$ cat src/rtl/keypad_pkg.sv
// Shared types and helpers for the matrix keypad scanner.
package keypad_pkg;

    typedef enum logic [1:0] {DWELL, SAMPLE, COMMIT} scan_state_t;

    localparam int DEB_W = 4;

    // Index width that never collapses to zero bits for single-entry ranges.
    function automatic int idx_w(input int n);
        return (n > 1) ? $clog2(n) : 1;
    endfunction

endpackage

$ cat src/rtl/keypad_event_fifo.sv
// Synchronous event queue with valid/ready head and a sticky drop flag.
module keypad_event_fifo #(
    parameter int DATA_W = 8,
    parameter int DEPTH  = 8
) (
    input  logic              Clk,
    input  logic              Reset,
    input  logic              push,
    input  logic [DATA_W-1:0] push_data,
    output logic              valid,
    input  logic              ready,
    output logic [DATA_W-1:0] head_data,
    input  logic              ovf_clr,
    output logic              overflow
);
    localparam int AW = $clog2(DEPTH);

    logic [AW:0]       wr_q, rd_q;
    logic [DATA_W-1:0] mem [DEPTH];
    logic              full, pop, wr_en, drop;

    // Extra pointer bit separates full from empty when the indices match.
    assign valid = (wr_q != rd_q);
    assign full  = (wr_q[AW] != rd_q[AW]) && (wr_q[AW-1:0] == rd_q[AW-1:0]);
    assign pop   = valid && ready;
    assign wr_en = push && (!full || pop);
    assign drop  = push && full && !pop;

    assign head_data = valid ? mem[rd_q[AW-1:0]] : '0;

    always_ff @(posedge Clk) begin
        if (wr_en) mem[wr_q[AW-1:0]] <= push_data;
    end

    always_ff @(posedge Clk or posedge Reset) begin
        if (Reset) begin
            wr_q     <= '0;
            rd_q     <= '0;
            overflow <= 1'b0;
        end else begin
            if (wr_en) wr_q <= wr_q + 1'b1;
            if (pop)   rd_q <= rd_q + 1'b1;
            if (drop)         overflow <= 1'b1;
            else if (ovf_clr) overflow <= 1'b0;
        end
    end

endmodule

$ cat src/rtl/keypad_scanner.sv
// Row-strobed matrix scanner: dwell, sample columns, then debounce one key
// per cycle and queue press/release events in scan order.
module keypad_scanner
    import keypad_pkg::*;
#(
    parameter int ROWS       = 4,
    parameter int COLS       = 6,
    parameter int SCAN_DIV   = 1000,
    parameter int DEBOUNCE   = 4,
    parameter int FIFO_DEPTH = 8
) (
    input  logic                          Clk,
    input  logic                          Reset,
    input  logic [COLS-1:0]               keycol,
    output logic [ROWS-1:0]               keyrow,
    output logic [ROWS*COLS-1:0]          button,
    output logic                          event_valid,
    input  logic                          event_ready,
    output logic [$clog2(ROWS*COLS)-1:0]  event_code,
    output logic                          event_press,
    output logic                          overflow,
    input  logic                          ovf_clr
);
    localparam int NKEYS = ROWS * COLS;
    localparam int KW    = idx_w(NKEYS);
    localparam int RW    = idx_w(ROWS);
    localparam int CW    = idx_w(COLS);
    localparam int DW    = idx_w(SCAN_DIV);

    typedef struct packed {
        logic [KW-1:0] code;
        logic          press;
    } key_event_t;

    scan_state_t                  state_q, state_d;
    logic [DW-1:0]                dwell_q;
    logic [RW-1:0]                row_q;
    logic [CW-1:0]                col_q;
    logic [COLS-1:0]              sample_q;
    logic [NKEYS-1:0]             button_q;
    logic [NKEYS-1:0][DEB_W-1:0]  cnt_q;
    logic                         dwell_done, last_col, commit, disagree, flip;
    logic [KW-1:0]                key;
    key_event_t                   push_evt, head_evt;

    assign dwell_done = (dwell_q == DW'(SCAN_DIV - 1));
    assign last_col   = (col_q == CW'(COLS - 1));
    assign key        = KW'(row_q) * KW'(COLS) + KW'(col_q);
    assign disagree   = (sample_q[col_q] != button_q[key]);
    assign flip       = commit && disagree && (cnt_q[key] == DEB_W'(DEBOUNCE - 1));

    always_comb begin
        state_d = state_q;
        commit  = 1'b0;
        unique case (state_q)
            DWELL:   if (dwell_done) state_d = SAMPLE;
            SAMPLE:  state_d = COMMIT;
            COMMIT: begin
                commit = 1'b1;
                if (last_col) state_d = DWELL;
            end
            default: state_d = DWELL;
        endcase
    end

    always_ff @(posedge Clk or posedge Reset) begin
        if (Reset) begin
            state_q  <= DWELL;
            dwell_q  <= '0;
            row_q    <= '0;
            col_q    <= '0;
            sample_q <= '0;
            button_q <= '0;
            cnt_q    <= '0;
        end else begin
            state_q <= state_d;
            if (state_q == DWELL)  dwell_q  <= dwell_done ? '0 : dwell_q + 1'b1;
            if (state_q == SAMPLE) sample_q <= ~keycol;
            if (commit) begin
                col_q <= last_col ? '0 : col_q + 1'b1;
                if (last_col) row_q <= (row_q == RW'(ROWS - 1)) ? '0 : row_q + 1'b1;
                // An agreeing sample is a bounce and restarts the run.
                if (!disagree || flip) cnt_q[key] <= '0;
                else                   cnt_q[key] <= cnt_q[key] + 1'b1;
                if (flip) button_q[key] <= ~button_q[key];
            end
        end
    end

    assign keyrow = ~(ROWS'(1) << row_q);
    assign button = button_q;

    assign push_evt.code  = key;
    assign push_evt.press = ~button_q[key];

    keypad_event_fifo #(
        .DATA_W ($bits(key_event_t)),
        .DEPTH  (FIFO_DEPTH)
    ) u_fifo (
        .Clk       (Clk),
        .Reset     (Reset),
        .push      (flip),
        .push_data (push_evt),
        .valid     (event_valid),
        .ready     (event_ready),
        .head_data (head_evt),
        .ovf_clr   (ovf_clr),
        .overflow  (overflow)
    );

    assign event_code  = head_evt.code;
    assign event_press = head_evt.press;

endmodule
$ cat config.mk
export PLATFORM = asap7
export DESIGN_NAME = keypad_scanner
export DESIGN_NICKNAME = d
export VERILOG_FILES = /design/src/rtl/keypad_pkg.sv /design/src/rtl/keypad_event_fifo.sv /design/src/rtl/keypad_scanner.sv
export SDC_FILE = /design/constraint.sdc
export NUM_CORES = 1
export LEC_CHECK = 0
export BUFFER_PORTS_ARGS = -buffer_cell BUFx2_ASAP7_75t_R
export CAP_MARGIN = 20
export CORE_ASPECT_RATIO = 0.9
export CORE_MARGIN = 2.5
export CORE_UTILIZATION = 45
export CORNER = BC
export DETAILED_ROUTE_END_ITERATION = 6
export SLEW_MARGIN = 25
export SYNTH_ARGS = -nofsm -noshare
export SYNTH_HDL_FRONTEND = slang
export SYNTH_SLANG_ARGS = --single-unit
$ cat constraint.sdc
# times in ps, capacitances in fF
create_clock -name Clk -period 480 [get_ports Clk]
set_input_delay 144 -clock Clk [delete_from_list [all_inputs] [get_ports Clk]]
set_output_delay 144 -clock Clk [all_outputs]
set_load 2 [all_outputs]
==> out/summary.txt, run 1 <==
CP delay by family, top: simple AND/OR/NAND/NOR gates
worst path cell trace: XNOR2x2 > OA211x2 > OR4x1 > NAND3x1 > AND5x1 > NAND2x1 > OR3x4 > BUFx6f > NOR2x1 > OA21x2
endpoint of the worst hold path: u_fifo.mem[6][3]
crit path kind: flip-flop to flip-flop
dominant synthesized flop cell: DFFASRHQNx1
DPL Wire Length: 2653 microns
Routed Antenna Nets: 0
drt drc: 0
layout filler cell count: 1913
M2 wire length: 1658 microns
R2R Path Start: col_q[1]
Worst Setup SP: col_q[1]
Initial Util: 0.4617
Pins Over Slew Limit: 0
register area share after synthesis: 0.4310
worst hold stages: 1
Post-synth ARST share: 0.7600
actual slew at the worst max-slew pin: 160.2 ps
vias after detailed routing: 11690
Buffers & Inverters on Critical Path: 1
max-capacitance violation count: 0
worst reg2reg path depth: 10
fin nets: 1367
FF-to-FF setup slack: 33 ps
worst path arrival time: 503 ps
crit share post-route: 0.9308
most frequent cells in the layout: DFFASRHQNx1, TIEHIx1, NAND2x1, INVx1, AO21x1
cts hold-fix bufs: 0
DR WL M3: 1708 microns
CTS tree: built
FF-to-FF End: u_fifo.mem[1][3]
clock root buffer master: BUFx4
initial DRC count: 304
CTS clk-pin slew, worst paths: 15 ps
synthesis-stage register bit count: 200
required time of the critical path: 536 ps
Setup-failing EPs final: 0
I/O pin count: 46
vias in the first global route: 9966
Hold WC Path Type: flip-flop to flip-flop
M3 Use GR: 0.1378
Core ar.: 359.9 sq um
drt via density: 7.786
largest net degree at the start of global routing: 77
WL final: 3794 microns
Crit Path Max Fanout: 36
post-CTS sizing: 0
synthesized area: 166.2 sq um
worst skew pair latency: 67 ps
grt peak-use layer: M2
setup tns final: 0 ps
Critical Path Max Stage Delay: 68 ps
hold_sp: u_fifo.mem[6][3]
die area: 586.7 sq um
GP Congestion: 0.5641
share of cells above drive strength 1: 0.2657
PD cells: 6802 mW/mm^2
Post-Syn Area per Cell: 0.1364 sq um
slowest CP cell: DFFASRHQNx1
GR Util M2: 0.2035
number of standard cells after synthesis: 1218
routed length on M4: 383 microns
count of final hold-check violations: 0
Port-buffer cells: 45
maximum VDD drop: 6.007 mV
Critical Path Start Type: flip-flop
GRT Residual Overflow: 0
Slew headroom: 0.4995
CTS Sinks: 200
Die X: 25.26 microns
Inserted Clock Buffers: 17
die height: 23.23 microns
Core Rows: 66
global-route wire length before repair: 5763 microns
placed insts: 1470
RSZ-0062 raised after global routing: no
Avg WL per Cell: 2.526 microns
fin crit period: 446.8 ps
area delta synth->final: 7.879%
GRT Resource Usage Total: 0.07709
Worst Skew: 5.788 ps
run status: complete, no violations
synth warn: 1
DRT Pass-1 Iters: 4
Leakage: 103.9 nW
ANT cells: 0
Non-Filler Instances: 1502
# Post-CTS Setup Buffers: 0
Crit. End Element: flip-flop
clk buf depth: 2
M4 usage: 0.02462
Netlist cell types: 38
CTS H-tree depth: 4
highest clock rate: 2.238 GHz
==> routing by layer <==
| layer | part of all wire | vias to the layer above |
|---|---|---|
| M3 | 0.45 | 702 |
| M4 | 0.10 | 41 |
| M7 | 0 | - |
| M1 | - | 4229 |
| M6 | 0 | 0 |
| M5 | 0.012 | 0 |
| M2 | 0.44 | 6722 |
==> flip-flops by register name, summed over array words and instances, names as in the netlist <==
name / flops
sample_q: 6
cnt_q: 96
row_q: 2
u_fifo.overflow: 1
button: 24
state_q: 2
col_q: 3
dwell_q: 10
u_fifo.rd_q: 4
u_fifo.mem: 48
u_fifo.wr_q: 4
==> worst max-delay path by stage <==
stage                       end  slack, ps  cells past startpoint
6_report       u_fifo.mem[1][3]         33                     10
5_1_grt        u_fifo.mem[1][1]         21                     10
4_1_cts             event_press         46                      6
2_1_floorplan         button[0]         51                      1
3_3_place_gp   u_fifo.mem[1][4]         52                     10
3_5_place_dp   u_fifo.mem[1][1]         53                     10
==> where the power goes <==
part	switching [W]	leakage [nW]	total, W	internal (W)
combinational	0.000130	75.6	0.000251	0.000121
clock	0.000238	5.04	0.000528	0.000290
sequential	0.00000853	23.3	0.000441	0.000432
total	0.000376	104	0.00122	0.000843
==> cells by family (layout without fill, tap and decap cells) <==
kind of cell | after synthesis | in the layout | share of synthesized area
adders and majority gates | 1 | 1 | 0.0007897
AOI/OAI and AO/OA | 372 | 372 | 0.2393
buffers and inverters | 205 | 206 | 0.07932
xor gates and xnor gates | 27 | 27 | 0.02615
other | 1 | 152 | 0.0002632
DFF | 200 | 200 | 0.4310
and+or+nand+nor | 412 | 412 | 0.2232
==> worst register-to-register path, stage delays in order (launching register included) <==
cell         delay, ps
DFFASRHQNx1         68
XNOR2x2             64
OA211x2             64
OR4x1               29
NAND3x1             18
AND5x1              32
NAND2x1             10
OR3x4               52
BUFx6f              48
NOR2x1              32
OA21x2              22
==> area by class of cell <==
type / count / area (sq um) / share of cell area
clock buffer: 25 / 4.855 / 0.02708
clock inverter: 7 / 0.6124 / 0.003416
inverter: 109 / 4.811 / 0.02684
multi-input combinational: 812 / 81.37 / 0.4539
sequential: 200 / 71.62 / 0.3995
tap: 132 / 3.849 / 0.02147
tie: 152 / 6.648 / 0.03709
timing repair buffer: 65 / 5.497 / 0.03066
==> cell usage after synthesis, types with 2 or more instances <==
library cell  number  area (sq um)
OR4x1             18         1.837
BUFx2             74         5.395
NOR2x1            70         6.124
DFFASRHQNx1      152         57.62
OR3x1             75         6.561
AOI22x1            2        0.2916
BUFx6f             3        0.4374
AND3x1            41         3.587
BUFx12f            5         1.312
OA21x2            81         8.267
OAI22x1            4        0.5832
OA211x2           70         8.165
AOI21x1           24         2.799
AOI211x1           2        0.3499
BUFx3             13         1.137
AO221x1            6        0.8748
INVx1            108         4.724
NOR3x1             6        0.9623
NAND2x1          111         9.710
AO21x1           104         9.098
DFFHQNx1          48         14.00
AND2x2            48         4.199
OAI21x1           72         8.398
XOR2x2             9         1.443
NAND3x1            3        0.4811
XNOR2x2           17         2.726
AO32x1             6        0.6998
OR2x2             36         3.149
==> stage by stage <==
stage | area, sq um | hold slack, ps | utilization | setup slack [ps] | total power (W)
2_1_floorplan | 172.8 | 35.55 | - | 51.20 | 0.0006616
3_3_place_gp | 173.8 | 36.55 | 0.4829 | 51.63 | 0.0007026
3_5_place_dp | 173.8 | 36.78 | 0.4829 | 52.72 | 0.0007049
4_1_cts | 179.3 | 36.97 | 0.4981 | 45.79 | 0.001225
5_1_grt | 179.3 | 37.81 | 0.4981 | 21.03 | 0.001254
6_report | 179.3 | 36.95 | 0.4981 | 33.23 | 0.001219
No activity file was read; power rests on OpenSTA's default activity.
==> run 2: changes to the inputs <==
Settings changed: PLACE_DENSITY_LB_ADDON set to 0.15.
==> out/summary.txt, run 2 (synthesis gave the netlist of run 1 again) <==
setup tns final: 0 ps
CTS clk-pin slew, worst paths: 15 ps
PD cells: 6705 mW/mm^2
required time of the critical path: 336 ps
crit share post-route: 0.8963
Gate power share: 0.207
die area: 586.7 sq um
Slew headroom: 0.3704
share of cells above drive strength 1: 0.2689
max FFs per register: 96
GP Congestion: 0.5613
post-CTS sizing: 0
hold_sp: u_fifo.mem[6][4]
Sw Pwr: 0.0004000 W
most frequent cells in the layout: DFFASRHQNx1, TIEHIx1, NAND2x1, INVx1, AO21x1
Critical Path Start Type: flip-flop
CTS tree: built
highest clock rate: 2.324 GHz
Port-buffer cells: 45
CP dominant cell by count: OA211x2
Crit Path Max Fanout: 22
count of final hold-check violations: 0
Inserted Clock Buffers: 17
Die X: 25.26 microns
Hold WC Path Type: flip-flop to flip-flop
I/O pin count: 46
Sequential Power Share: 0.364
global-route wire length before repair: 5775 microns
Core Rows: 66
# Post-CTS Setup Buffers: 0
Clk pwr share: 0.429
FF-to-FF setup slack: 56 ps
slowest CP cell: OA211x2
Critical Path Max Stage Delay: 41 ps
CP delay by family, top: buffers and inverters
CTS H-tree depth: 4
clk buf depth: 2
DPL Wire Length: 2660 microns
Worst Skew: 6.355 ps
Largest Register: cnt_q
crit path kind: flip-flop to output port
ANT cells: 0
run status: complete, no violations
worst hold stages: 1
endpoint of the worst hold path: u_fifo.mem[6][4]
GRT Resource Usage Total: 0.07718
Pins Over Slew Limit: 0
fin nets: 1373
worst path arrival time: 286 ps
FF-to-FF End: u_fifo.wr_q[1]
initial DRC count: 349
worst path cell trace: BUFx3 > INVx1 > OA211x2 > OR3x1 > OA211x2 > BUFx2
RSZ-0062 raised after global routing: no
max-capacitance violation count: 0
WL final: 3775 microns
Core ar.: 359.9 sq um
maximum VDD drop: 4.818 mV
actual slew at the worst max-slew pin: 201.5 ps
Crit. End Element: output port
Leakage: 104.8 nW
die height: 23.23 microns
Avg WL per Cell: 2.503 microns
Buffers & Inverters on Critical Path: 3
drt via density: 7.773
drt drc: 0
fin crit period: 430.2 ps
worst skew pair latency: 68 ps
Cell Int Power: 0.0008093 W
Hold WS: 36.94 ps
Sw Share: 0.3307
Routed Antenna Nets: 0
Initial Util: 0.4617
R2R Path Start: col_q[1]
cts hold-fix bufs: 0
DRT Pass-1 Iters: 3
GRT Residual Overflow: 0
Setup-failing EPs final: 0
worst reg2reg path depth: 11
clock root buffer master: BUFx4
CTS Sinks: 200
largest net degree at the start of global routing: 60
area delta synth->final: 8.538%
vias after detailed routing: 11720
vias in the first global route: 10090
==> run 2: area by class of cell <==
class / count / area, sq um
timing repair buffer: 71 / 6.080
tap: 132 / 3.849
clock buffer: 20 / 4.039
inverter: 109 / 4.811
sequential: 200 / 71.62
multi-input combinational: 812 / 81.37
clock inverter: 12 / 1.939
tie: 152 / 6.648
fill: 1951 / 179.5
==> run 2: per-stage QoR <==
step	area [sq um]	setup slack [ps]	total power, W	utilization	cells
after CTS	180.4	48.61	0.001215	0.5011	1508
after global placement	174.4	61.13	0.0007019	0.4845	1476
after detailed placement	174.4	58.93	0.0007032	0.4845	1476
after global routing	180.4	37.00	0.001244	0.5011	1508
after floorplan	172.8	51.20	0.0006616	-	1369
final	180.4	49.78	0.001209	0.5011	1508
==> run 2: power by group through the flow <==
stage	sequential [W]	combinational, W	clock [W]
after floorplan	0.000449	0.000212	0
after global placement	0.000453	0.000249	0
after detailed placement	0.000453	0.000250	0
after CTS	0.000440	0.000250	0.000524
after global routing	0.000440	0.000261	0.000542
final	0.000440	0.000251	0.000519
==> run 2: worst max path at each step <==
| stage | start | to | slack [ps] | cells after the start |
|---|---|---|---|---|
| finish | u_fifo.rd_q[1] | event_press | 50 | 6 |
| floorplan | Reset | button[0] | 51 | 1 |
| global route | u_fifo.rd_q[1] | event_press | 37 | 6 |
| detailed placement | col_q[1] | u_fifo.wr_q[1] | 59 | 11 |
| CTS | u_fifo.rd_q[0] | event_press | 49 | 6 |
| global placement | col_q[1] | u_fifo.wr_q[1] | 61 | 11 |
==> run 2: routing by layer <==
layer	wire, microns	global-route usage	vias up
M1	-	-	4241
M2	1648	0.2039	6745
M3	1718	0.1397	692
M4	372	0.02298	43
M5	36	0.009983	0
M6	0	0	0
M7	0	0	-
==> run 3: changes to the inputs <==
Settings changed: CORE_UTILIZATION 45 to 61, CTS_BUF_LIST set to BUFx16f_ASAP7_75t_R.
==> out/summary.txt, run 3 (synthesis gave the netlist of run 1 again) <==
worst reg2reg path depth: 11
WL final: 3475 microns
R2R Path Start: col_q[0]
worst skew pair latency: 50 ps
CP delay by family, top: simple AND/OR/NAND/NOR gates
worst path cell trace: BUFx6f > OA211x2 > OR4x1 > NAND3x1 > AND5x1 > NAND2x1 > OR3x4 > BUFx6f > BUFx6f > OR3x1 > AND2x2
vias after detailed routing: 11560
drt via density: 7.771
die area: 462.7 sq um
Largest Register: cnt_q
worst setup path end: button[11]
die height: 20.66 microns
FF-to-FF setup slack: 38 ps
Port-buffer cells: 45
crit share post-route: 0.9217
Core Rows: 57
CTS H-tree depth: 4
CTS tree: built
slowest CP cell: OR3x4
max-capacitance violation count: 0
Worst Setup SP: col_q[0]
Leakage: 106.5 nW
Worst path depth: 11
required time of the critical path: 522 ps
Setup-failing EPs final: 0
cts hold-fix bufs: 0
Initial Util: 0.6229
Routed Antenna Nets: 0
CTS clk-pin slew, worst paths: 14 ps
Critical Path Max Stage Delay: 50 ps
largest net degree at the start of global routing: 99
Avg WL per Cell: 2.335 microns
Buffers & Inverters on Critical Path: 3
drt drc: 0
CP dominant cell by count: BUFx6f
count of final hold-check violations: 0
area delta synth->final: 9.634%
setup tns final: 0 ps
Inserted Clock Buffers: 17
global-route wire length before repair: 5399 microns
PD cells: 7432 mW/mm^2
Crit Path Max Fanout: 98
crit path kind: flip-flop to flip-flop
# Post-CTS Setup Buffers: 0
Hold WS: 37.42 ps
max FFs per register: 96
most frequent cells in the layout: DFFASRHQNx1, TIEHIx1, NAND2x1, INVx1, AO21x1
share of cells above drive strength 1: 0.2671
clk buf depth: 2
fin crit period: 442.4 ps
maximum VDD drop: 4.767 mV
actual slew at the worst max-slew pin: 224.6 ps
ANT cells: 0
placed cell area: 173.6 sq um
Worst Skew: 6.306 ps
initial DRC count: 318
RSZ-0062 raised after global routing: no
Slew headroom: 0.2983
DRT Pass-1 Iters: 6
GRT Residual Overflow: 0
Crit. End Element: flip-flop
clock root buffer master: BUFx16f
GP Congestion: 0.5838
GRT Resource Usage Total: 0.08903
DPL Wire Length: 2440 microns
Final Cell Area: 182.2 sq um
Core ar.: 266.8 sq um
I/O pin count: 46
fin nets: 1371
Die X: 22.40 microns
Hold WC Path Type: flip-flop to flip-flop
run status: complete, no violations
worst path arrival time: 484 ps
CTS Sinks: 200
post-CTS sizing: 0
Pins Over Slew Limit: 0
highest clock rate: 2.260 GHz
FF-to-FF End: button[11]
vias in the first global route: 9988
Critical Path Start Type: flip-flop
[run 3: cell count changes in the layout (fill, tap and decap cells not counted), sizes merged]
cell,change
CKINVDC,+3
BUF,-4
INV,-1
[run 3: area by class of cell]
class	count	area, sq um
Clock buffer	18	5.774
Timing Repair Buffer	69	5.847
Tap cell	114	3.324
Fill cell	1420	84.59
Sequential cell	200	71.62
Clock inverter	14	2.785
Multi-Input combinational cell	812	81.37
Inverter	109	4.811
Tie cell	152	6.648
[run 3: worst reg2reg max path, stage delays in order (launching register included)]
cell	delay [ps]
DFFASRHQNx1	45
BUFx6f	35
OA211x2	115
OR4x1	29
NAND3x1	18
AND5x1	32
NAND2x1	10
OR3x4	50
BUFx6f	39
BUFx6f	26
OR3x1	21
AND2x2	15
[run 3: worst min-delay path by stage]
stage / startpoint / end / slack [ps] / cells past startpoint
after global routing: u_fifo.mem[6][4] / u_fifo.mem[6][4] / 39 / 1
after CTS: u_fifo.mem[6][4] / u_fifo.mem[6][4] / 37 / 1
after detailed placement: u_fifo.mem[6][0] / u_fifo.mem[6][0] / 37 / 1
final: u_fifo.mem[6][4] / u_fifo.mem[6][4] / 37 / 1
after global placement: u_fifo.mem[6][4] / u_fifo.mem[6][4] / 37 / 1
after floorplan: u_fifo.mem[6][5] / u_fifo.mem[6][5] / 36 / 1
[run 3: per-stage QoR]
stage | std cells | total power, W | util | setup slack (ps)
2_1_floorplan | 1369 | 0.0006616 | - | 51.20
3_3_place_gp | 1456 | 0.0007014 | 0.6508 | 65.80
3_5_place_dp | 1456 | 0.0007029 | 0.6508 | 60.31
4_1_cts | 1488 | 0.001357 | 0.6829 | 56.59
5_1_grt | 1488 | 0.001386 | 0.6829 | 36.94
6_report | 1488 | 0.001354 | 0.6829 | 37.58
[run 3: per-layer routing]
metal	wire [microns]	part of all wire	vias to the layer above	GRT usage
M6	0	0	0	0
M4	462	0.13	43	0.02463
M2	1363	0.39	6464	0.2290
M5	36	0.010	0	0.01206
M1	-	-	4236	-
M3	1614	0.46	820	0.1688
M7	0	0	-	0
[run 3: where the power goes]
| part | total, W | switching (W) | internal, W |
|---|---|---|---|
| Combinational | 0.000243 | 0.000121 | 0.000121 |
| Sequential | 0.000449 | 0.0000160 | 0.000433 |
| Clock | 0.000662 | 0.000294 | 0.000368 |
| Total | 0.00135 | 0.000432 | 0.000922 |
